This design was run with modified .lib files in place of the original ASAP7 PDK's. Gate delays, capacitances and power were changed (see the excerpt below), so these are not the results of the original ASAP7. The PDK's .lef, .gds and wire RC files are unchanged.

==> config.mk <==
export PLATFORM = asap7
export DESIGN_NAME = mux_select_ctrl
export DESIGN_NICKNAME = d
export VERILOG_FILES = /design/src/rtl/mux_sel_pkg.sv /design/src/rtl/mux_sel_debounce.sv /design/src/rtl/mux_select_ctrl.sv
export SDC_FILE = /design/constraint.sdc
export NUM_CORES = 1
export LEC_CHECK = 0
export BUFFER_PORTS_ARGS = -buffer_cell BUFx2_ASAP7_75t_R
export CAP_MARGIN = 30
export CORE_UTILIZATION = 48
export CORNER = TC
export CTS_CLUSTER_DIAMETER = 8
export DETAILED_ROUTE_END_ITERATION = 12
export PLACE_DENSITY = 0.73
export SYNTH_ARGS = -nofsm -noshare
export SYNTH_HDL_FRONTEND = slang
export SYNTH_SLANG_ARGS = --single-unit
export TC_NLDM_LIB_FILES = /design/modified/asap7sc7p5t_AO_RVT_TT_nldm_211120.lib /design/modified/asap7sc7p5t_INVBUF_RVT_TT_nldm_220122.lib /design/modified/asap7sc7p5t_OA_RVT_TT_nldm_211120.lib /design/modified/asap7sc7p5t_SIMPLE_RVT_TT_nldm_211120.lib /design/modified/asap7sc7p5t_SEQ_RVT_TT_nldm_220123.lib
==> constraint.sdc <==
# times in ps, capacitances in fF
create_clock -name clk -period 240 [get_ports clk]
set_clock_uncertainty 20 [all_clocks]
set_input_delay 60 -clock clk [delete_from_list [all_inputs] [get_ports clk]]
set_output_delay 60 -clock clk [all_outputs]
set_load 1 [all_outputs]
==> src/rtl/mux_sel_pkg.sv <==
// Shared types and sizing helpers for the mux select controller.
package mux_sel_pkg;

    typedef enum logic [1:0] {
        SEL_A  = 2'd0,
        SWITCH = 2'd1,
        SEL_B  = 2'd2
    } state_t;

    localparam logic SEL_RESET = 1'b0;

    localparam int DEBOUNCE_CYCLES_DEF = 16;
    localparam int GUARD_CYCLES_DEF    = 2;
    localparam int AUTO_PERIOD_DEF     = 1000;

    // Counters run 0..max_count-1, so $clog2(max_count) bits suffice (min 1).
    function automatic int cnt_width(input int max_count);
        int w;
        w = $clog2(max_count);
        return (w < 1) ? 1 : w;
    endfunction

    localparam int DB_CNT_W    = cnt_width(DEBOUNCE_CYCLES_DEF);
    localparam int GUARD_CNT_W = cnt_width(GUARD_CYCLES_DEF);
    localparam int AUTO_CNT_W  = cnt_width(AUTO_PERIOD_DEF);

endpackage

==> src/rtl/mux_sel_debounce.sv <==
// Button front end: 2-flop synchroniser, stability counter, debounced level
// and a single-cycle request on each accepted press.
module mux_sel_debounce
    import mux_sel_pkg::*;
#(
    parameter int DEBOUNCE_CYCLES = DEBOUNCE_CYCLES_DEF
) (
    input  logic clk,
    input  logic rst,
    input  logic btn_in,
    output logic btn_db_o,
    output logic req_o
);

    localparam int             CW       = cnt_width(DEBOUNCE_CYCLES);
    localparam logic [CW-1:0]  CNT_LAST = CW'(DEBOUNCE_CYCLES - 1);
    localparam logic [CW-1:0]  CNT_ONE  = CW'(1);

    logic          sync1_r;
    logic          sync2_r;
    logic          db_prev_r;
    logic [CW-1:0] cnt_r;

    // Synchronise the button and accept a new level only after it has stayed stable.
    always_ff @(posedge clk) begin
        if (rst) begin
            sync1_r   <= 1'b0;
            sync2_r   <= 1'b0;
            db_prev_r <= 1'b0;
            btn_db_o  <= 1'b0;
            cnt_r     <= '0;
        end else begin
            sync1_r   <= btn_in;
            sync2_r   <= sync1_r;
            db_prev_r <= btn_db_o;
            if (sync2_r == btn_db_o) begin
                cnt_r <= '0;
            end else if (cnt_r == CNT_LAST) begin
                btn_db_o <= sync2_r;
                cnt_r    <= '0;
            end else begin
                cnt_r <= cnt_r + CNT_ONE;
            end
        end
    end

    // Press only: a release (1->0) never requests a toggle.
    assign req_o = btn_db_o & ~db_prev_r;

endmodule

==> src/rtl/mux_select_ctrl.sv <==
// Mux select controller: debounced button toggles sel_o through a blanked guard window.
// Optional periodic auto-toggle is built only when MUX_SEL_AUTO_EN is defined.
module mux_select_ctrl
    import mux_sel_pkg::*;
#(
    parameter int DEBOUNCE_CYCLES = DEBOUNCE_CYCLES_DEF,
    parameter int GUARD_CYCLES    = GUARD_CYCLES_DEF,
    parameter int AUTO_PERIOD     = AUTO_PERIOD_DEF
) (
    input  logic clk,
    input  logic rst,
    input  logic btn_in,
    input  logic hold_i,
    input  logic auto_en_i,
    output logic sel_o,
    output logic blank_o,
    output logic changed_o,
    output logic btn_db_o
);

    localparam int             GW         = cnt_width(GUARD_CYCLES);
    localparam logic [GW-1:0]  GUARD_LAST = GW'(GUARD_CYCLES - 1);
    localparam logic [GW-1:0]  GUARD_ONE  = GW'(1);

    state_t        state_r;
    logic          target_r;
    logic [GW-1:0] guard_cnt_r;
    logic          btn_req_s;
    logic          auto_req_s;
    logic          req_s;
    logic          go_switch_s;

    mux_sel_debounce #(
        .DEBOUNCE_CYCLES(DEBOUNCE_CYCLES)
    ) u_debounce (
        .clk     (clk),
        .rst     (rst),
        .btn_in  (btn_in),
        .btn_db_o(btn_db_o),
        .req_o   (btn_req_s)
    );

`ifdef MUX_SEL_AUTO_EN
    localparam int             AW        = cnt_width(AUTO_PERIOD);
    localparam logic [AW-1:0]  AUTO_LAST = AW'(AUTO_PERIOD - 1);
    localparam logic [AW-1:0]  AUTO_ONE  = AW'(1);

    logic [AW-1:0] auto_cnt_r;
    logic          auto_req_r;

    // Period counter only runs while idle in a select state and enabled.
    always_ff @(posedge clk) begin
        if (rst) begin
            auto_cnt_r <= '0;
            auto_req_r <= 1'b0;
        end else if ((state_r == SWITCH) || go_switch_s || ~auto_en_i || hold_i) begin
            auto_cnt_r <= '0;
            auto_req_r <= 1'b0;
        end else if (auto_cnt_r == AUTO_LAST) begin
            auto_cnt_r <= '0;
            auto_req_r <= 1'b1;
        end else begin
            auto_cnt_r <= auto_cnt_r + AUTO_ONE;
            auto_req_r <= 1'b0;
        end
    end

    assign auto_req_s = auto_req_r;
`else
    logic unused_auto_en_s;

    assign unused_auto_en_s = auto_en_i;
    assign auto_req_s       = 1'b0;
`endif

    // OR-ing the sources means coincident requests still give a single switch.
    assign req_s = btn_req_s | auto_req_s;

    // Switch entry is only possible from a settled select state.
    always_comb begin
        go_switch_s = 1'b0;
        case (state_r)
            SEL_A, SEL_B: go_switch_s = req_s & ~hold_i;
            default:      go_switch_s = 1'b0;
        endcase
    end

    // Select FSM: blank first, then flip sel_o on the cycle blank drops.
    always_ff @(posedge clk) begin
        if (rst) begin
            state_r     <= SEL_A;
            target_r    <= SEL_RESET;
            guard_cnt_r <= '0;
            sel_o       <= SEL_RESET;
            blank_o     <= 1'b0;
            changed_o   <= 1'b0;
        end else begin
            case (state_r)
                SEL_A, SEL_B: begin
                    changed_o   <= 1'b0;
                    guard_cnt_r <= '0;
                    if (go_switch_s) begin
                        state_r  <= SWITCH;
                        target_r <= (state_r == SEL_A);
                        blank_o  <= 1'b1;
                    end else begin
                        blank_o <= 1'b0;
                    end
                end
                SWITCH: begin
                    if (guard_cnt_r == GUARD_LAST) begin
                        state_r     <= target_r ? SEL_B : SEL_A;
                        sel_o       <= target_r;
                        changed_o   <= 1'b1;
                        blank_o     <= 1'b0;
                        guard_cnt_r <= '0;
                    end else begin
                        guard_cnt_r <= guard_cnt_r + GUARD_ONE;
                        changed_o   <= 1'b0;
                        blank_o     <= 1'b1;
                    end
                end
                default: begin
                    state_r     <= SEL_A;
                    sel_o       <= SEL_RESET;
                    blank_o     <= 1'b0;
                    changed_o   <= 1'b0;
                    guard_cnt_r <= '0;
                end
            endcase
        end
    end

endmodule

==> asap7_excerpts/config.mk <==
# Some lines of asap7/config.mk
# The design's config.mk overrides what is set with ?=.
export DONT_USE_CELLS          = *x1p*_ASAP7* *xp*_ASAP7*
export DONT_USE_CELLS          += SDF* ICG*
export PLACE_DENSITY ?= 0.60
export MIN_ROUTING_LAYER       ?= M2
export MIN_CLK_ROUTING_LAYER   ?= M4
export MAX_ROUTING_LAYER       ?= M7
==> asap7_excerpts/tech.lef <==
# Some lines of asap7/lef/asap7_tech_1x_201209.lef
LAYER M2
  TYPE ROUTING ;
  DIRECTION HORIZONTAL ;
  WIDTH 0.018 ;
  PITCH 0.045 0.036 ;
END M2
LAYER M3
  TYPE ROUTING ;
  DIRECTION VERTICAL ;
  PITCH 0.036 ;
  WIDTH 0.018 ;
END M3
LAYER M4
  TYPE ROUTING ;
  DIRECTION HORIZONTAL ;
  PITCH 0.048 ;
  WIDTH 0.024 ;
END M4
LAYER M5
  TYPE ROUTING ;
  DIRECTION VERTICAL ;
  PITCH 0.048 ;
  WIDTH 0.024 ;
END M5
LAYER M6
  TYPE ROUTING ;
  DIRECTION HORIZONTAL ;
  PITCH 0.064 ;
  WIDTH 0.032 ;
END M6
LAYER M7
  TYPE ROUTING ;
  DIRECTION VERTICAL ;
  PITCH 0.064 ;
  WIDTH 0.032 ;
  TYPE ROUTING ;
  DIRECTION VERTICAL ;
END M7
# Some lines of asap7/lef/asap7sc7p5t_28_R_1x_220121a.lef
SITE asap7sc7p5t
  CLASS CORE ;
  SIZE 0.054 BY 0.270 ;
END asap7sc7p5t
==> asap7_excerpts/setRC.tcl <==
# Some lines of asap7/setRC.tcl
# Resistance in kohm and capacitance in fF, per um of wire. Final timing uses extracted values instead.
set_layer_rc -layer M2 -resistance 4.62311E-02 -capacitance 1.84542E-01
set_layer_rc -layer M3 -resistance 3.63251E-02 -capacitance 1.53955E-01
set_layer_rc -layer M4 -resistance 2.03083E-02 -capacitance 1.89434E-01
set_layer_rc -layer M5 -resistance 1.93005E-02 -capacitance 1.71593E-01
set_layer_rc -layer M6 -resistance 1.18619E-02 -capacitance 1.76146E-01
set_layer_rc -layer M7 -resistance 1.25311E-02 -capacitance 1.47030E-01
set_wire_rc -signal -resistance 3.23151E-02 -capacitance 1.73323E-01
set_wire_rc -clock -resistance 5.13971E-02 -capacitance 1.44549E-01
==> asap7_excerpts/modified/cells.lib <==
/* Modified .lib (not the original ASAP7 values) */
/* An excerpt, not the whole library; the values are the modified ones that the flow read. It holds,
   for a selection of cell families, the type with the most total area after synthesis of the first
   run. Some cells of the worst setup path after layout of the first run are included. Some of that
   path's arcs have their delay table, with only the index points near the path's slews and loads.
   The other tables are samples, cut to their first index points. Units and nominal conditions, the
   same in each file, are given once. Everything else is left out. */
/* /design/modified/asap7sc7p5t_AO_RVT_TT_nldm_211120.lib (modified) */
library (asap7sc7p5t_AO_RVT_TT_nldm_211120) {
  delay_model : table_lookup;
  capacitive_load_unit (1,ff);
  leakage_power_unit : "1pW";
  time_unit : "1ps";
  voltage_unit : "1V";
  nom_voltage : 0.7;
  lu_table_template (delay_template_7x7_x1) {
    variable_1 : input_net_transition;
    variable_2 : total_output_net_capacitance;
  }
  cell (AO21x1_ASAP7_75t_R) {
    area : 0.08748;
    leakage_power () {
      value : 110.413;
    }
    pin (Y) {
      direction : output;
      function : "(A1 * A2) + (B)";
      timing () {
        related_pin : "A1";
        timing_sense : positive_unate;
        timing_type : combinational;
        cell_rise (delay_template_7x7_x1) {
          index_1 ("5, 10");
          index_2 ("0.72, 1.44");
          values ( \
            "16.1554, 19.3262", \
            "17.2288, 20.3982" \
          );
        }
      }
    }
    pin (A1) {
      direction : input;
      capacitance : 0.639429;
    }
    pin (A2) {
      direction : input;
      capacitance : 0.655523;
    }
    pin (B) {
      direction : input;
      capacitance : 0.656348;
    }
  }
}
/* /design/modified/asap7sc7p5t_INVBUF_RVT_TT_nldm_220122.lib (modified) */
library (asap7sc7p5t_INVBUF_RVT_TT_nldm_211120) {
  lu_table_template (delay_template_7x7_x1) {
    variable_1 : input_net_transition;
    variable_2 : total_output_net_capacitance;
  }
  power_lut_template (power_template_7x7_x1) {
    variable_1 : input_transition_time;
    variable_2 : total_output_net_capacitance;
  }
  cell (BUFx3_ASAP7_75t_R) {
    area : 0.08748;
    leakage_power () {
      value : 270.12;
    }
    pin (Y) {
      direction : output;
      function : "A";
      timing () {
        related_pin : "A";
        timing_sense : positive_unate;
        timing_type : combinational;
        cell_rise (delay_template_7x7_x1) {
          index_1 ("20, 40");
          index_2 ("1.44, 2.88, 5.76");
          values ( \
            "24.4792, 27.3247, 32.3532", \
            "30.7525, 33.6828, 38.7954" \
          );
        }
      }
    }
    pin (A) {
      direction : input;
      capacitance : 0.793283;
    }
  }
  cell (INVx1_ASAP7_75t_R) {
    area : 0.04374;
    leakage_power () {
      value : 79.2961;
    }
    pin (Y) {
      direction : output;
      function : "!A";
      timing () {
        related_pin : "A";
        timing_sense : negative_unate;
        timing_type : combinational;
        cell_rise (delay_template_7x7_x1) {
          index_1 ("20, 40");
          index_2 ("1.44, 2.88");
          values ( \
            "14.3525, 19.8947", \
            "19.4567, 26.5419" \
          );
        }
      }
      internal_power () {
        related_pin : "A";
        rise_power (power_template_7x7_x1) {
          index_1 ("5, 10, 20");
          index_2 ("0.72, 1.44");
          values ( \
            "0.125223, 0.1285", \
            "0.119724, 0.122815", \
            "0.117796, 0.11975" \
          );
        }
      }
    }
    pin (A) {
      direction : input;
      capacitance : 0.787309;
    }
  }
}
/* /design/modified/asap7sc7p5t_OA_RVT_TT_nldm_211120.lib (modified) */
library (asap7sc7p5t_OA_RVT_TT_nldm_211120) {
  lu_table_template (delay_template_7x7_x1) {
    variable_1 : input_net_transition;
    variable_2 : total_output_net_capacitance;
  }
  cell (OA211x2_ASAP7_75t_R) {
    area : 0.11664;
    leakage_power () {
      value : 244.007;
    }
    pin (Y) {
      direction : output;
      function : "(A1 * B * C) + (A2 * B * C)";
      timing () {
        related_pin : "A1";
        timing_sense : positive_unate;
        timing_type : combinational;
        cell_rise (delay_template_7x7_x1) {
          index_1 ("5, 10");
          index_2 ("1.44, 2.88");
          values ( \
            "27.8726, 32.3084", \
            "29.3655, 33.8069" \
          );
        }
      }
    }
    pin (A1) {
      direction : input;
      capacitance : 0.629639;
    }
    pin (A2) {
      direction : input;
      capacitance : 0.666811;
    }
    pin (B) {
      direction : input;
      capacitance : 0.508017;
    }
    pin (C) {
      direction : input;
      capacitance : 0.521746;
    }
  }
}
/* /design/modified/asap7sc7p5t_SIMPLE_RVT_TT_nldm_211120.lib (modified) */
library (asap7sc7p5t_SIMPLE_RVT_TT_nldm_211120) {
  lu_table_template (delay_template_7x7_x1) {
    variable_1 : input_net_transition;
    variable_2 : total_output_net_capacitance;
  }
  power_lut_template (power_template_7x7_x1) {
    variable_1 : input_transition_time;
    variable_2 : total_output_net_capacitance;
  }
  cell (AND3x1_ASAP7_75t_R) {
    area : 0.08748;
    leakage_power () {
      value : 122.927;
    }
    pin (Y) {
      direction : output;
      function : "(A * B * C)";
      timing () {
        related_pin : "A";
        timing_sense : positive_unate;
        timing_type : combinational;
        cell_rise (delay_template_7x7_x1) {
          index_1 ("5, 10, 20");
          index_2 ("0.72, 1.44");
          values ( \
            "17.9606, 21.0622", \
            "19.0232, 22.1635", \
            "21.3734, 24.4235" \
          );
        }
      }
      internal_power () {
        related_pin : "C";
        rise_power (power_template_7x7_x1) {
          index_1 ("5, 10, 20");
          index_2 ("0.72, 1.44, 2.88");
          values ( \
            "0.0990343, 0.103354, 0.107998", \
            "0.0957776, 0.0998997, 0.104571", \
            "0.0909765, 0.0947164, 0.0970367" \
          );
        }
      }
    }
    pin (A) {
      direction : input;
      capacitance : 0.589755;
    }
    pin (B) {
      direction : input;
      capacitance : 0.553015;
    }
    pin (C) {
      direction : input;
      capacitance : 0.55229;
    }
  }
  cell (NAND2x1_ASAP7_75t_R) {
    area : 0.08748;
    leakage_power () {
      value : 111.307;
    }
    pin (Y) {
      direction : output;
      function : "(!A) + (!B)";
      timing () {
        related_pin : "A";
        timing_sense : negative_unate;
        timing_type : combinational;
        cell_rise (delay_template_7x7_x1) {
          index_1 ("5, 10, 20");
          index_2 ("0.72, 1.44, 2.88");
          values ( \
            "9.13185, 11.7403, 16.8281", \
            "10.6414, 13.3355, 18.4063", \
            "13.8606, 16.504, 21.6375" \
          );
        }
      }
    }
    pin (A) {
      direction : input;
      capacitance : 0.950576;
    }
    pin (B) {
      direction : input;
      capacitance : 0.950718;
    }
  }
  cell (NOR2x1_ASAP7_75t_R) {
    area : 0.08748;
    leakage_power () {
      value : 71.3946;
    }
    pin (Y) {
      direction : output;
      function : "(!A * !B)";
      timing () {
        related_pin : "A";
        timing_sense : negative_unate;
        timing_type : combinational;
        cell_rise (delay_template_7x7_x1) {
          index_1 ("5, 10");
          index_2 ("0.72, 1.44, 2.88");
          values ( \
            "12.2499, 15.953, 23.2483", \
            "14.2345, 17.9669, 25.3" \
          );
        }
      }
    }
    pin (A) {
      direction : input;
      capacitance : 1.12152;
    }
    pin (B) {
      direction : input;
      capacitance : 1.13924;
    }
  }
  cell (OR3x1_ASAP7_75t_R) {
    area : 0.08748;
    leakage_power () {
      value : 88.9079;
    }
    pin (Y) {
      direction : output;
      function : "(A) + (B) + (C)";
      timing () {
        related_pin : "A";
        timing_sense : positive_unate;
        timing_type : combinational;
        cell_rise (delay_template_7x7_x1) {
          index_1 ("5, 10");
          index_2 ("0.72, 1.44");
          values ( \
            "14.7682, 18.1652", \
            "16.6282, 20.0187" \
          );
        }
      }
    }
    pin (A) {
      direction : input;
      capacitance : 0.66249;
    }
    pin (B) {
      direction : input;
      capacitance : 0.619429;
    }
    pin (C) {
      direction : input;
      capacitance : 0.61975;
    }
  }
  cell (XOR2x2_ASAP7_75t_R) {
    area : 0.16038;
    leakage_power () {
      value : 385.265;
    }
    pin (Y) {
      direction : output;
      function : "(A * !B) + (!A * B)";
      timing () {
        related_pin : "A";
        timing_sense : positive_unate;
        timing_type : combinational;
        when : "!B";
        cell_rise (delay_template_7x7_x1) {
          index_1 ("5, 10");
          index_2 ("1.44, 2.88");
          values ( \
            "19.9337, 23.3144", \
            "20.9776, 24.3559" \
          );
        }
      }
    }
    pin (A) {
      direction : input;
      capacitance : 1.01292;
    }
    pin (B) {
      direction : input;
      capacitance : 1.06923;
    }
  }
}
/* /design/modified/asap7sc7p5t_SEQ_RVT_TT_nldm_220123.lib (modified) */
library (asap7sc7p5t_SEQ_RVT_TT_nldm_220123) {
  lu_table_template (delay_template_7x7) {
    variable_1 : input_net_transition;
    variable_2 : total_output_net_capacitance;
  }
  power_lut_template (passive_power_template_7x1) {
    variable_1 : input_transition_time;
  }
  cell (DFFHQNx1_ASAP7_75t_R) {
    area : 0.2916;
    leakage_power () {
      value : 202.169;
    }
    pin (QN) {
      direction : output;
      function : "IQN";
      timing () {
        related_pin : "CLK";
        timing_sense : non_unate;
        timing_type : rising_edge;
        cell_fall (delay_template_7x7) {
          index_1 ("20, 40");
          index_2 ("0.72, 1.44, 2.88");
          values ( \
            "63.5124, 70.1056, 80.5824", \
            "70.6158, 77.1988, 87.6734" \
          );
        }
      }
    }
    pin (CLK) {
      direction : input;
      capacitance : 0.588673;
      internal_power () {
        when : "(!D * !QN)";
        fall_power (passive_power_template_7x1) {
          index_1 ("5, 10");
          values ( \
            "0.413163, 0.410692" \
          );
        }
      }
    }
    pin (D) {
      direction : input;
      capacitance : 0.692939;
    }
    ff (IQN,IQNN) {
      clocked_on : "CLK";
      next_state : "!D";
    }
  }
}
Results with the modified .lib:
Word level (Yosys, flattened, before mapping)
Index checks and enable logic that the tools add are counted.
{ "word_totals": {"out_inout_bits": 4, "elab_cells": 46, "register_bits": 15, "in_bits": 5} }
{ "op_classes": {"muxes": 11, "bitwise_logic": 7, "n_reduce_logical": 9, "add_sub_neg": 2, "eq_ne": 6} }
{ "op_table": {"columns": ["op", "count"], "rows": [
  ["$reduce_and A2 Y1", 4],
  ["$mux W2", 3],
  ["$reduce_or A3 Y1", 2],
  ["$mux W1", 5],
  ["$not A1 Y1", 5],
  ["$add A4 B1 Y4 const B", 1],
  ["$eq A4 B4 Y1 const B", 1],
  ["$ne A2 B2 Y1 const B", 2],
  ["$pmux W1 S2", 2],
  ["$pmux W2 S2", 1],
  ["$reduce_or A2 Y1", 2],
  ["$and A1 B1 Y1", 2],
  ["$eq A2 B1 Y1 const B", 1],
  ["$eq A2 B2 Y1 const B", 1],
  ["$logic_not A2 Y1", 1],
  ["$add A1 B1 Y1 const B", 1],
  ["$eq A1 B1 Y1", 1]
]} }

Longest topological paths before layout
Gate-level depths: netlist of the first run.
{ "depth": {"word_depth": 6, "depth_mapped": 5, "depth_no_buf": 4} }

By module
A second synthesis of the first run with hierarchy kept.
{ "unflattened": {"hier_cells": 60, "hier_area_um2": 8.340} }
{ "by_module_without_submodules": {"columns": ["module", "area_per_inst_um2", "cells_per_inst", "seq_area_each_um2", "n_inst"], "rows": [
  ["mux_sel_debounce", 4.184, 27, 2.333, 1],
  ["mux_select_ctrl", 4.155, 33, 2.041, 1]
]} }

Least setup slack after synthesis of the first run
OpenSTA, ideal clock, no wires.
{ "synth_path": {"path_type": "reg2reg", "startpoint": "register state_r[1]", "endpoint": "register sel_o", "arrival_time_ps": 196.1, "setup_slack_ps": -2.4, "n_path_buf": 0, "setup_ps": 26.3, "period_less_slack_ps": 242.4, "stages_incl_launch_ff": 5, "required_time_ps": 193.7, "path_cell_list": "DFFHQNx1 INVx1 OR4x1 OA211x2 NOR2x2"} }
{ "synth_via": {"elab_chain_len": 4, "elab_cells_between_ends": 8, "cone_classes": "eq/ne: 3; mux: 1; bitwise: 1; reduce/logical: 3"} }
{ "synth_lines": {"columns": ["item", "line", "source"], "rows": [
  ["start, declared", "mux_select_ctrl.sv:25", "state_t state_r;"],
  ["start signal, assigned", "mux_select_ctrl.sv:112", "state_r <= target_r ? SEL_B : SEL_A;"],
  ["$eq A2 B2 Y1 or $logic_not A2 Y1 (tied branches)", "mux_select_ctrl.sv:98", "case (state_r)"],
  ["$reduce_or A2 Y1", "mux_select_ctrl.sv:98", null],
  ["$not A1 Y1 (no source line)", null, null],
  ["$reduce_and A2 Y1 (no source line)", null, null],
  ["end signal, assigned", "mux_select_ctrl.sv:113", "sel_o <= target_r;"],
  ["end, declared", "mux_select_ctrl.sv:15", "output logic sel_o,"]
]} }
Parallel ways exist; a longest one is shown, timed or not.
A chain may end at the register's enable or synchronous reset.

Worst setup path in the final report of the first run
{ "layout_path": {"startpoint": "register u_debounce.btn_db_o", "endpoint": "output port btn_db_o"} }
{ "layout_rtl": {"columns": ["item", "line", "source"], "rows": [
  ["start, declared", "mux_sel_debounce.sv:11", "output logic btn_db_o,"],
  ["start signal, assigned", "mux_sel_debounce.sv:39", "btn_db_o <= sync2_r;"],
  ["end, declared", "mux_select_ctrl.sv:18", "output logic btn_db_o"]
]} }
No word-level cell between the ends.

Cells and area after synthesis of the first run, for the excerpt's cell types
{ "synth_cell_usage": {"columns": ["cell", "count", "total_area_um2"], "rows": [
  ["DFFHQNx1", 15, 4.374],
  ["AND3x1", 5, 0.437],
  ["INVx1", 10, 0.437],
  ["OR3x1", 4, 0.350],
  ["XOR2x2", 2, 0.321],
  ["AO21x1", 3, 0.262],
  ["NOR2x1", 3, 0.262],
  ["NAND2x1", 2, 0.175],
  ["OA211x2", 1, 0.117],
  ["BUFx3", 1, 0.087],
  ["other types (8)", 12, 1.196],
  ["all cells", 58, 8.019]
]} }

Slew, load and delay along the final worst setup path of the first run
Extracted parasitics: loads include the wires, and delays are computed at the effective capacitance, not at the whole load.
{ "layout_path_start": {"path_type": "reg2out", "launch_clock_arrival_ps": 55.1} }
{ "layout_path_arcs": {"columns": ["cell", "pins", "edge_in_out", "input_wire_delay_ps", "input_transition_ps", "fanout", "load_fF", "cell_delay_ps", "out_arrival_ps"], "rows": [
  ["DFFHQNx1", "CLK to QN", "rise to fall", 0.0, 35.5, 2, 1.62, 76.9, 132.0],
  ["INVx1", "A to Y", "fall to rise", 0.1, 33.2, 2, 1.63, 18.5, 150.6],
  ["BUFx3", "A to Y", "rise to rise", 0.1, 21.6, 1, 1.15, 24.4, 175.0]
]} }
{ "layout_path_end": {"arrival_time_ps": 175.2, "required_time_ps": 160.0, "setup_slack_ps": -15.2} }

Results with the modified .lib:
==> results of run 1 <==
## synthesized netlist by cell type
master / instances / area, sq um
BUFx3: 1 / 0.0875
AOI21x1: 1 / 0.117
OAI21x1: 1 / 0.117
INVx2: 1 / 0.0583
AO21x1: 3 / 0.262
OR3x1: 4 / 0.350
NAND2x1: 2 / 0.175
OA211x2: 1 / 0.117
AND2x2: 4 / 0.350
NOR2x2: 1 / 0.146
NOR2x1: 3 / 0.262
OR4x1: 2 / 0.204
DFFHQNx1: 15 / 4.37
AND4x1: 1 / 0.102
AND3x1: 5 / 0.437
INVx1: 10 / 0.437
XOR2x2: 2 / 0.321
OA21x2: 1 / 0.102
## sequential cells by signal (all words and copies together), names as in the netlist
signal	count
guard_cnt_r	1
u_debounce.cnt_r	4
u_debounce.btn_db_o	1
u_debounce.sync2_r	1
blank_o	1
changed_o	1
target_r	1
u_debounce.sync1_r	1
sel_o	1
u_debounce.db_prev_r	1
state_r	2
## timing repair
| action | 4_1_cts | 5_1_grt |
|---|---|---|
| endpoints found under the hold margin | 1 | 0 |
| setup endpoints to repair | 4 | 4 |
| setup buffers | 1 | 1 |
| gates resized for setup | 4 | 0 |
| hold buffers | 1 | 0 |
## power breakdown
group | total, W | leakage, nW | switching (W) | internal [W]
logic | 0.0000102 | 7.99 | 0.00000418 | 0.00000598
registers | 0.0000544 | 2.90 | 0.000000689 | 0.0000537
clock network | 0.0000506 | 0.360 | 0.0000272 | 0.0000234
total | 0.000115 | 11.3 | 0.0000321 | 0.0000830
## cell families (layout without fill, tap and decap cells)
family / count (synthesis) / after routing / share of synthesized area
compound gates: 7 / 7 / 0.0891
xor+xnor: 2 / 2 / 0.0400
simple gates: 22 / 22 / 0.253
buf+inv: 12 / 31 / 0.0727
flops: 15 / 15 / 0.545
## how the worst min path moves through the flow
stage / startpoint / to / slack (ps) / cells past startpoint
2_1_floorplan: btn_in / u_debounce.sync1_r$_SDFF_PP0_ / 41 / 1
3_3_place_gp: u_debounce.sync1_r$_SDFF_PP0_ / u_debounce.sync2_r$_SDFF_PP0_ / 49 / 1
3_5_place_dp: u_debounce.sync1_r$_SDFF_PP0_ / u_debounce.sync2_r$_SDFF_PP0_ / 48 / 1
4_1_cts: rst / u_debounce.sync2_r$_SDFF_PP0_ / 4 / 2
5_1_grt: rst / u_debounce.sync2_r$_SDFF_PP0_ / 2 / 2
6_report: rst / u_debounce.sync2_r$_SDFF_PP0_ / 4 / 2
## routing by layer
layer  GRT usage  wire length, um
M7             0                0
M2        0.0784               45
M4        0.0260               11
M6             0                0
M5        0.0158                3
M3        0.0743               47
## stage by stage
step	area, sq um	TNS (ps)	cells	hold slack, ps
6_report	10.4	-26.4	105	4.25
5_1_grt	10.4	-52.8	105	1.76
4_1_cts	10.3	-33.5	104	3.95
3_5_place_dp	9.78	0	98	47.9
3_3_place_gp	9.78	0	98	48.8
2_1_floorplan	8.02	-0.290	58	40.9
## area by class of cell
| class | instances | area share |
|---|---|---|
| flip-flops and latches | 15 | 0.421 |
| multi-input cells | 31 | 0.295 |
| repair buffers | 16 | 0.129 |
| well taps | 28 | 0.0787 |
| inverters | 11 | 0.0478 |
| clock buffers | 4 | 0.0281 |
## critical path: stages, from the launching register on
cell      delay [ps]
DFFHQNx1          77
INVx1             19
BUFx3             24
==> results.sh, run 1 <==
export IMPL_cp_endpoint="btn_db_o"
export IMPL_r2r_start="state_r[1]$_SDFFE_PP0P_"
export IMPL_power_w=0.000115
export IMPL_hp_class="primary input to flip-flop"
export IMPL_clk_latency_ps=56
export IMPL_finalWorstSetupSlack_ps=-15.2
export IMPL_ir_drop_mv=2.41
export IMPL_area_growth_pct=29.5
export IMPL_critPathLaunch="u_debounce.btn_db_o$_SDFFE_PP0P_"
export IMPL_n_antenna_cell=0
export IMPL_drtAntennaViolNets=0
export IMPL_yosys_register_bits=15
export IMPL_worstSetupPathType="flip-flop to output port"
export IMPL_rr_worst_depth=4
export IMPL_routed_via_density=4.95
export IMPL_rsz0062_at_grt="yes"
export IMPL_place_detailed_hpwl_um=82.7
export IMPL_layout_commonest_cell="DFFHQNx1"
export IMPL_required_ps=160
export IMPL_synthCells=58
export IMPL_startpoint_type="flip-flop"
export IMPL_synth_cell_types=18
export IMPL_nFillCells=97
export IMPL_ys_seq_area_frac=0.545
export IMPL_multi_input_area_sq_um=3.06
export IMPL_violations="negative setup slack"
export IMPL_cts_root_buf="BUFx2"
export IMPL_initial_core_util=0.524
export IMPL_grt_pass1_vias=482
export IMPL_die_area_sq_um=37.1
export IMPL_cts_tree="done"
export IMPL_pre_cts_ws_ps=5.08
export IMPL_leakage_nw=11.3
export IMPL_numCtsBuffers=3
export IMPL_post_route_period_util=1.06
export IMPL_wire_per_inst_um=1.02
export IMPL_synth_warnings=1
export IMPL_synthesis_nets=63
export IMPL_maxCapViolCount=0
export IMPL_setup_viol=3
export IMPL_grt_max_degree=9
export IMPL_finalHoldViolCount=0
export IMPL_worst_slew_pin_slew_ps=41.1
export IMPL_row_count=14
export IMPL_finalNetCount=83
export IMPL_cp_end_kind="output port"
export IMPL_drive_gt1_frac=0.390
export IMPL_vias=520
export IMPL_io_pins=9
export IMPL_clock_path_buffers=2
export IMPL_wl_um=107
export IMPL_relSlewSlack=0.871
export IMPL_max_freq_ghz=3.92
export IMPL_status="finished with violations"
export IMPL_grt_pass1_wl_um=178
export IMPL_drt_iter0_markers=3
export IMPL_htreeDepth=1
export IMPL_slew_violations=0
export IMPL_seq_area_sq_um=4.37
export IMPL_finalCriticalPeriod_ps=255
export IMPL_arrival_ps=175
export IMPL_core_area_sq_um=15.3
export IMPL_die_w_um=6.09
export IMPL_die_h_um=6.09
export IMPL_drc=0
export IMPL_syn_area_sq_um=8.02
export IMPL_r2r_slack_ps=5
export IMPL_power_density_nw_per_um2=11100
export IMPL_grt_overflow_total=0
export IMPL_r2r_end="sel_o$_SDFFE_PP0P_"
export IMPL_path_max_fanout=2
export IMPL_port_buffers=7
export IMPL_syn_avg_cell_area_sq_um=0.138
export IMPL_firstDrtPassIters=2
export IMPL_clk_pin_slew_worst_paths_ps=36
export IMPL_final_util=0.678
export IMPL_cts_sinks=15
export IMPL_final_cell_mix="15 x DFFHQNx1, 12 x BUFx3, 10 x INVx1, 8 x BUFx2, 5 x AND3x1"
export IMPL_place_gp_congestion=0.472
export IMPL_track_usage=0.0394
No activity file was read; power rests on OpenSTA's default activity.
==> run 2, diff against run 1 <==
--- a/config.mk
+++ b/config.mk
@@ -5,14 +5,17 @@
 export SDC_FILE = /design/constraint.sdc
 export NUM_CORES = 1
 export LEC_CHECK = 0
+export ABC_AREA = 1
 export BUFFER_PORTS_ARGS = -buffer_cell BUFx2_ASAP7_75t_R
 export CAP_MARGIN = 30
-export CORE_UTILIZATION = 48
+export CORE_UTILIZATION = 49
 export CORNER = TC
 export CTS_CLUSTER_DIAMETER = 8
 export DETAILED_ROUTE_END_ITERATION = 12
 export PLACE_DENSITY = 0.73
 export SYNTH_ARGS = -nofsm -noshare
 export SYNTH_HDL_FRONTEND = slang
+export SYNTH_HIERARCHICAL = 1
+export SYNTH_MINIMUM_KEEP_SIZE = 0
 export SYNTH_SLANG_ARGS = --single-unit
 export TC_NLDM_LIB_FILES = /design/modified/asap7sc7p5t_AO_RVT_TT_nldm_211120.lib /design/modified/asap7sc7p5t_INVBUF_RVT_TT_nldm_220122.lib /design/modified/asap7sc7p5t_OA_RVT_TT_nldm_211120.lib /design/modified/asap7sc7p5t_SIMPLE_RVT_TT_nldm_211120.lib /design/modified/asap7sc7p5t_SEQ_RVT_TT_nldm_220123.lib
Results with the modified .lib:
==> run 2 against run 1 <==
- the run still ends with negative setup slack unresolved
- fmax down 0.12%
- clock power is essentially flat
- sequential share of layout area decreased by 4.5 points
- synthesized cell count grew 17%
- global-route usage is 0.13 points higher
- critical endpoint unchanged
- combinational power is 53% lower
- power down 5.2%
- sequential power decreased by 1%
- core utilization decreased by 1.4 points
==> results.sh, run 2 <==
export IMPL_status="finished with violations"
export IMPL_violations="negative setup slack"
export IMPL_finalWorstSetupSlack_ps=-15.5
export IMPL_cp_end_kind="output port"
export IMPL_worst_slew_pin_slew_ps=79.2
export IMPL_synthCells=68
export IMPL_ys_async_sr_fraction=0
export IMPL_startpoint_type="flip-flop"
export IMPL_nFillCells=90
export IMPL_place_detailed_hpwl_um=84.9
export IMPL_core_area_sq_um=17.5
export IMPL_crit_path_max_incr_delay_ps=78
export IMPL_cts_root_buf="BUFx2"
export IMPL_firstDrtPassIters=2
export IMPL_synth_warnings=33
export IMPL_numCtsBuffers=3
export IMPL_track_usage=0.0407
export IMPL_routed_via_density=4.62
export IMPL_fin_area_sq_um=11.6
export IMPL_die_w_um=6.37
export IMPL_wire_per_inst_um=1.02
export IMPL_grt_overflow_total=0
export IMPL_ir_drop_mv=2.75
export IMPL_grt_pass1_wl_um=209
export IMPL_initial_core_util=0.536
export IMPL_yosys_register_bits=15
export IMPL_wl_um=117
export IMPL_die_area_sq_um=40.6
export IMPL_synth_top_cell_by_area="DFFHQNx1"
export IMPL_drive_gt1_frac=0.388
export IMPL_drc=0
export IMPL_die_h_um=6.37
export IMPL_cts_tree="done"
export IMPL_required_ps=160
export IMPL_grt_max_degree=9
export IMPL_clk_latency_ps=55
export IMPL_cts_sinks=15
export IMPL_top_regs="u_debounce/cnt_r (4), state_r (2)"
export IMPL_drtAntennaViolNets=0
export IMPL_post_route_period_util=1.06
export IMPL_io_pins=9
export IMPL_power_density_nw_per_um2=9390
export IMPL_ys_seq_area_frac=0.467
export IMPL_worstSetupPathType="flip-flop to output port"
export IMPL_max_freq_ghz=3.91
export IMPL_path_delay_family="flip-flops"
export IMPL_regMostFlops="u_debounce/cnt_r"
export IMPL_arrival_ps=175
export IMPL_hp_class="primary input to flip-flop"
export IMPL_drt_iter0_markers=8
export IMPL_maxCapViolCount=0
export IMPL_layout_commonest_cell="DFFHQNx1"
export IMPL_path_max_fanout=2
export IMPL_rsz0062_at_grt="yes"
export IMPL_critPathSlowestCell="DFFHQNx1"
export IMPL_dpl_cell_area_sq_um=10.8
export IMPL_slew_violations=0
export IMPL_synth_cell_types=17
export IMPL_area_growth_pct=23.9
export IMPL_synthTopCellsByArea="DFFHQNx1 47%, NAND3x1 8.6%, INVx1 6.5%, NAND2x1 4.7%, NOR2x2 4.7%"
export IMPL_path_cells="INVx1 -> BUFx3"
export IMPL_largest_reg_flops=4
export IMPL_relSlewSlack=0.753
export IMPL_synth_common_cells="15 x DFFHQNx1, 14 x INVx1, 5 x NAND2x1, 5 x NAND3x1"
export IMPL_syn_avg_cell_area_sq_um=0.138
export IMPL_n_antenna_cell=0
export IMPL_fin_setup_tns_ps=-21.6
export IMPL_place_gp_congestion=0.469
export IMPL_clock_path_buffers=2
export IMPL_synth_main_ff_cell="DFFHQNx1"
export IMPL_setup_viol=2
export IMPL_vias=531
export IMPL_finalCriticalPeriod_ps=255
export IMPL_leakage_nw=12.2
export IMPL_finalHoldViolCount=0
export IMPL_syn_area_sq_um=9.38
export IMPL_port_buffers=7
export IMPL_timing_critical_path_buf_inv=2
export IMPL_clk_pin_slew_worst_paths_ps=37
export IMPL_htreeDepth=1
export IMPL_synth_top_area_share=0.467
export IMPL_final_cell_mix="15 x DFFHQNx1, 14 x INVx1, 9 x BUFx3, 8 x BUFx2"
export IMPL_synth_most_common_cell="DFFHQNx1"
export IMPL_row_count=15
export IMPL_finalNetCount=91
export IMPL_grt_pass1_vias=528
export IMPL_synthesis_nets=73
==> run 2: report_power, final <==
group | switching, W | leakage [nW] | internal [W]
combinational | 0.00000271 | 8.98 | 0.00000209
clock | 0.0000272 | 0.360 | 0.0000234
sequential | 0.000000590 | 2.90 | 0.0000531
==> run 2: final cells by class <==
| type | instances | area [sq um] | share of cell area |
|---|---|---|---|
| Clock buffer | 4 | 0.292 | 0.0251 |
| Inverter | 15 | 0.671 | 0.0577 |
| Multi-Input combinational cell | 38 | 4.33 | 0.373 |
| Sequential cell | 15 | 4.37 | 0.376 |
| Tap cell | 30 | 0.875 | 0.0753 |
| Timing Repair Buffer | 13 | 1.08 | 0.0928 |
==> run 2: kinds of logic after synthesis <==
family                 count (synthesis)  share of synthesized area
flip-flops                            15                      0.467
XOR/XNOR                               1                     0.0187
AO/OA/AOI/OAI                          8                     0.0902
buffers and inverters                 15                     0.0715
AND/OR/NAND/NOR                       29                      0.353
==> run 2: path summary, 6_finish.rpt <==
| check | startpoint | endpoint | slack, ps | cells past startpoint |
|---|---|---|---|---|
| worst max register to register | u_debounce/btn_db_o$_SDFFE_PP0P_ | u_debounce/btn_db_o$_SDFFE_PP0P_ | 8 | 6 |
| worst max-delay path | u_debounce/btn_db_o$_SDFFE_PP0P_ | btn_db_o | -15 | 2 |
| worst min register to register | u_debounce/sync1_r$_SDFF_PP0_ | u_debounce/sync2_r$_SDFF_PP0_ | 47 | 1 |
| worst min-delay path | rst | sel_o$_SDFFE_PP0P_ | 6 | 2 |
==> run 2: through the flow <==
stage               total power, W  cells  utilization  hold slack, ps  worst slack [ps]
global route              0.000112    115        0.664            5.47             -23.0
CTS                       0.000109    113        0.654            5.99             -16.0
global placement         0.0000605    106        0.620            47.0              21.1
floorplan                0.0000583     68            -            32.4              15.1
finish                    0.000109    115        0.664            5.75             -15.5
detailed placement       0.0000605    106        0.620            48.1              21.3
==> run 2: layer usage <==
layer  vias to the layer above  track usage  part of all wire  wire, um
M7                           -            0                 0         0
M5                           0       0.0250             0.034         4
M4                           7       0.0214             0.068         8
M6                           0            0                 0         0
M1                         242            -                 -         -
M3                          15       0.0652              0.42        49
M2                         267       0.0919              0.47        55
==> run 2: worst reg2reg max path: cells and delay by family, from the launching register on <==
kind            cells  stage delay [ps]
compound gates      1               12
flops               1               78
simple gates        1               16
buf+inv             4               95
==> run 2: what timing repair did <==
item,CTS,global route
setup endpoints to repair,4,4
hold endpoints to repair,1,0
gates resized for setup,4,0
setup buffers,2,2
hold buffers,1,0
==> run 3, diff against run 2 <==
--- a/config.mk
+++ b/config.mk
@@ -19,3 +19,4 @@
 export SYNTH_MINIMUM_KEEP_SIZE = 0
 export SYNTH_SLANG_ARGS = --single-unit
 export TC_NLDM_LIB_FILES = /design/modified/asap7sc7p5t_AO_RVT_TT_nldm_211120.lib /design/modified/asap7sc7p5t_INVBUF_RVT_TT_nldm_220122.lib /design/modified/asap7sc7p5t_OA_RVT_TT_nldm_211120.lib /design/modified/asap7sc7p5t_SIMPLE_RVT_TT_nldm_211120.lib /design/modified/asap7sc7p5t_SEQ_RVT_TT_nldm_220123.lib
+export TNS_END_PERCENT = 10
Results with the modified .lib:
==> run 3 against run 2 <==
- the run still ends with negative setup slack unresolved
- die area stayed put
- via count shrank 0.56%
- power about the same
- count of clock-buffer cells in the layout unchanged
- design area fell by 1.5%
- sequential cell count is the same
- non-clock buffer count fell by 2
- combinational power about the same
- clock power about the same
- worst hold slack lost 0.078 ps
- critical path type unchanged
- sequential share of layout area increased by 0.58 points
- sequential power is essentially flat
==> results.sh, run 3 (synthesis results as in run 2) <==
export IMPL_status="finished with violations"
export IMPL_violations="negative setup slack"
export IMPL_power_frac_clock=0.463
export IMPL_p_sw_w=0.0000304
export IMPL_arrival_ps=175
export IMPL_power_density_nw_per_um2=9530
export IMPL_r2r_slack_ps=8
export IMPL_layout_commonest_cell="DFFHQNx1"
export IMPL_final_cell_mix="15 x DFFHQNx1, 14 x INVx1, 8 x BUFx2, 7 x BUFx3"
export IMPL_drc=0
export IMPL_wl_um=117
export IMPL_startpoint_type="flip-flop"
export IMPL_drive_gt1_frac=0.373
export IMPL_holdPathEnd="sel_o$_SDFFE_PP0P_"
export IMPL_combPwrFrac=0.044
export IMPL_final_cell_count_no_fill=113
export IMPL_slew_violations=0
export IMPL_path_cells="INVx1 -> BUFx3"
export IMPL_switching_share=0.279
export IMPL_htreeDepth=1
export IMPL_path_max_fanout=2
export IMPL_regMostFlops="u_debounce/cnt_r"
export IMPL_r2r_end="u_debounce/btn_db_o$_SDFFE_PP0P_"
export IMPL_maxCapViolCount=0
export IMPL_worst_slew_pin_slew_ps=79.7
export IMPL_p_int_w=0.0000786
export IMPL_finalCriticalPeriod_ps=255
export IMPL_track_usage=0.0403
export IMPL_wire_per_inst_um=1.04
export IMPL_numCtsBuffers=3
export IMPL_relSlewSlack=0.751
export IMPL_grt_pass1_wl_um=207
export IMPL_hold_depth=2
export IMPL_cts_tree="done"
export IMPL_vias=528
export IMPL_port_buffers=7
export IMPL_io_pins=9
export IMPL_die_w_um=6.37
export IMPL_finalNetCount=89
export IMPL_top_regs="u_debounce/cnt_r (4), state_r (2)"
export IMPL_setup_viol=2
export IMPL_r2r_start="u_debounce/btn_db_o$_SDFFE_PP0P_"
export IMPL_seqPwrFrac=0.493
export IMPL_max_freq_ghz=3.92
export IMPL_area_growth_pct=22.1
export IMPL_die_area_sq_um=40.6
export IMPL_largest_reg_flops=4
export IMPL_cts_sinks=15
export IMPL_die_h_um=6.37
export IMPL_ir_drop_mv=2.75
export IMPL_grt_overflow_total=0
export IMPL_required_ps=160
export IMPL_place_gp_congestion=0.469
export IMPL_hp_class="primary input to flip-flop"
export IMPL_place_detailed_hpwl_um=84.9
export IMPL_final_util=0.654
export IMPL_clk_pin_slew_worst_paths_ps=37
export IMPL_crit_path_max_incr_delay_ps=78
export IMPL_worstSetupPathType="flip-flop to output port"
export IMPL_n_antenna_cell=0
export IMPL_dp_cells=106
export IMPL_core_area_sq_um=17.5
export IMPL_fin_setup_tns_ps=-23.5
export IMPL_cp_end_kind="output port"
export IMPL_clk_latency_ps=55
export IMPL_rsz0062_at_grt="yes"
export IMPL_routed_via_density=4.67
export IMPL_finalWorstSetupSlack_ps=-15.3
export IMPL_leakage_nw=11.7
export IMPL_row_count=15
export IMPL_drtAntennaViolNets=0
export IMPL_rr_worst_depth=6
export IMPL_hold_slack_ps=5.67
export IMPL_post_route_period_util=1.06
export IMPL_grt_pass1_vias=519
export IMPL_grt_max_degree=9
export IMPL_initial_core_util=0.536
export IMPL_drt_iter0_markers=9
export IMPL_clock_path_buffers=2
export IMPL_cts_root_buf="BUFx2"
export IMPL_finalHoldViolCount=0
export IMPL_critPathSlowestCell="DFFHQNx1"
export IMPL_hp_start="rst"
export IMPL_firstDrtPassIters=2
## run 3: worst max-delay path: cells and delay by family (launching register included)
kind	cells	cell delay, ps
flops	1	78
buf+inv	2	42
## run 3: area by class of cell
cell class / instances / area [sq um]
fillers: 90 / 6.05
flip-flops and latches: 15 / 4.37
multi-input cells: 38 / 4.33
repair buffers: 11 / 0.904
well taps: 30 / 0.875
inverters: 15 / 0.671
clock buffers: 4 / 0.292
## run 3: repair_timing
action,4_1_cts,5_1_grt
gates cloned,0,0
setup buffers,1,1
endpoints found under the setup margin,4,4
hold buffers,1,0
endpoints found under the hold margin,1,0
gates resized for setup,4,0
pin swaps,0,0
## run 3: per-layer routing
metal,vias to the layer above,routed length (um),part of all wire,global-route usage
M3,19,49,0.42,0.0636
M2,265,53,0.45,0.0919
M6,0,0,0,0
M1,237,-,-,-
M5,0,4,0.034,0.0250
M7,-,0,0,0
M4,7,9,0.077,0.0214
## run 3: power by group through the flow
stage | combinational (W) | clock (W) | sequential [W]
finish | 0.00000481 | 0.0000505 | 0.0000537
global route | 0.00000500 | 0.0000538 | 0.0000537
CTS | 0.00000482 | 0.0000503 | 0.0000537
detailed placement | 0.00000440 | 0 | 0.0000561
global placement | 0.00000439 | 0 | 0.0000561
floorplan | 0.00000219 | 0 | 0.0000561
## run 3: worst max path at each step
stage | slack (ps) | end | from | cells past startpoint
CTS | -16 | btn_db_o | u_debounce/btn_db_o$_SDFFE_PP0P_ | 2
floorplan | 15 | blank_o$_SDFF_PP0_ | u_debounce/btn_db_o$_SDFFE_PP0P_ | 4
finish | -15 | btn_db_o | u_debounce/btn_db_o$_SDFFE_PP0P_ | 2
global placement | 21 | u_debounce/cnt_r[0]$_SDFF_PP0_ | rst | 4
global route | -23 | btn_db_o | u_debounce/btn_db_o$_SDFFE_PP0P_ | 2
detailed placement | 21 | u_debounce/cnt_r[0]$_SDFF_PP0_ | rst | 4
## run 3: per-stage QoR
| step | worst slack, ps | power (W) | cell area (sq um) |
|---|---|---|---|
| floorplan | 15.1 | 0.0000583 | 9.37 |
| global placement | 21.1 | 0.0000605 | 10.8 |
| detailed placement | 21.3 | 0.0000605 | 10.8 |
| CTS | -16.0 | 0.000109 | 11.4 |
| global route | -23.0 | 0.000112 | 11.4 |
| finish | -15.3 | 0.000109 | 11.4 |
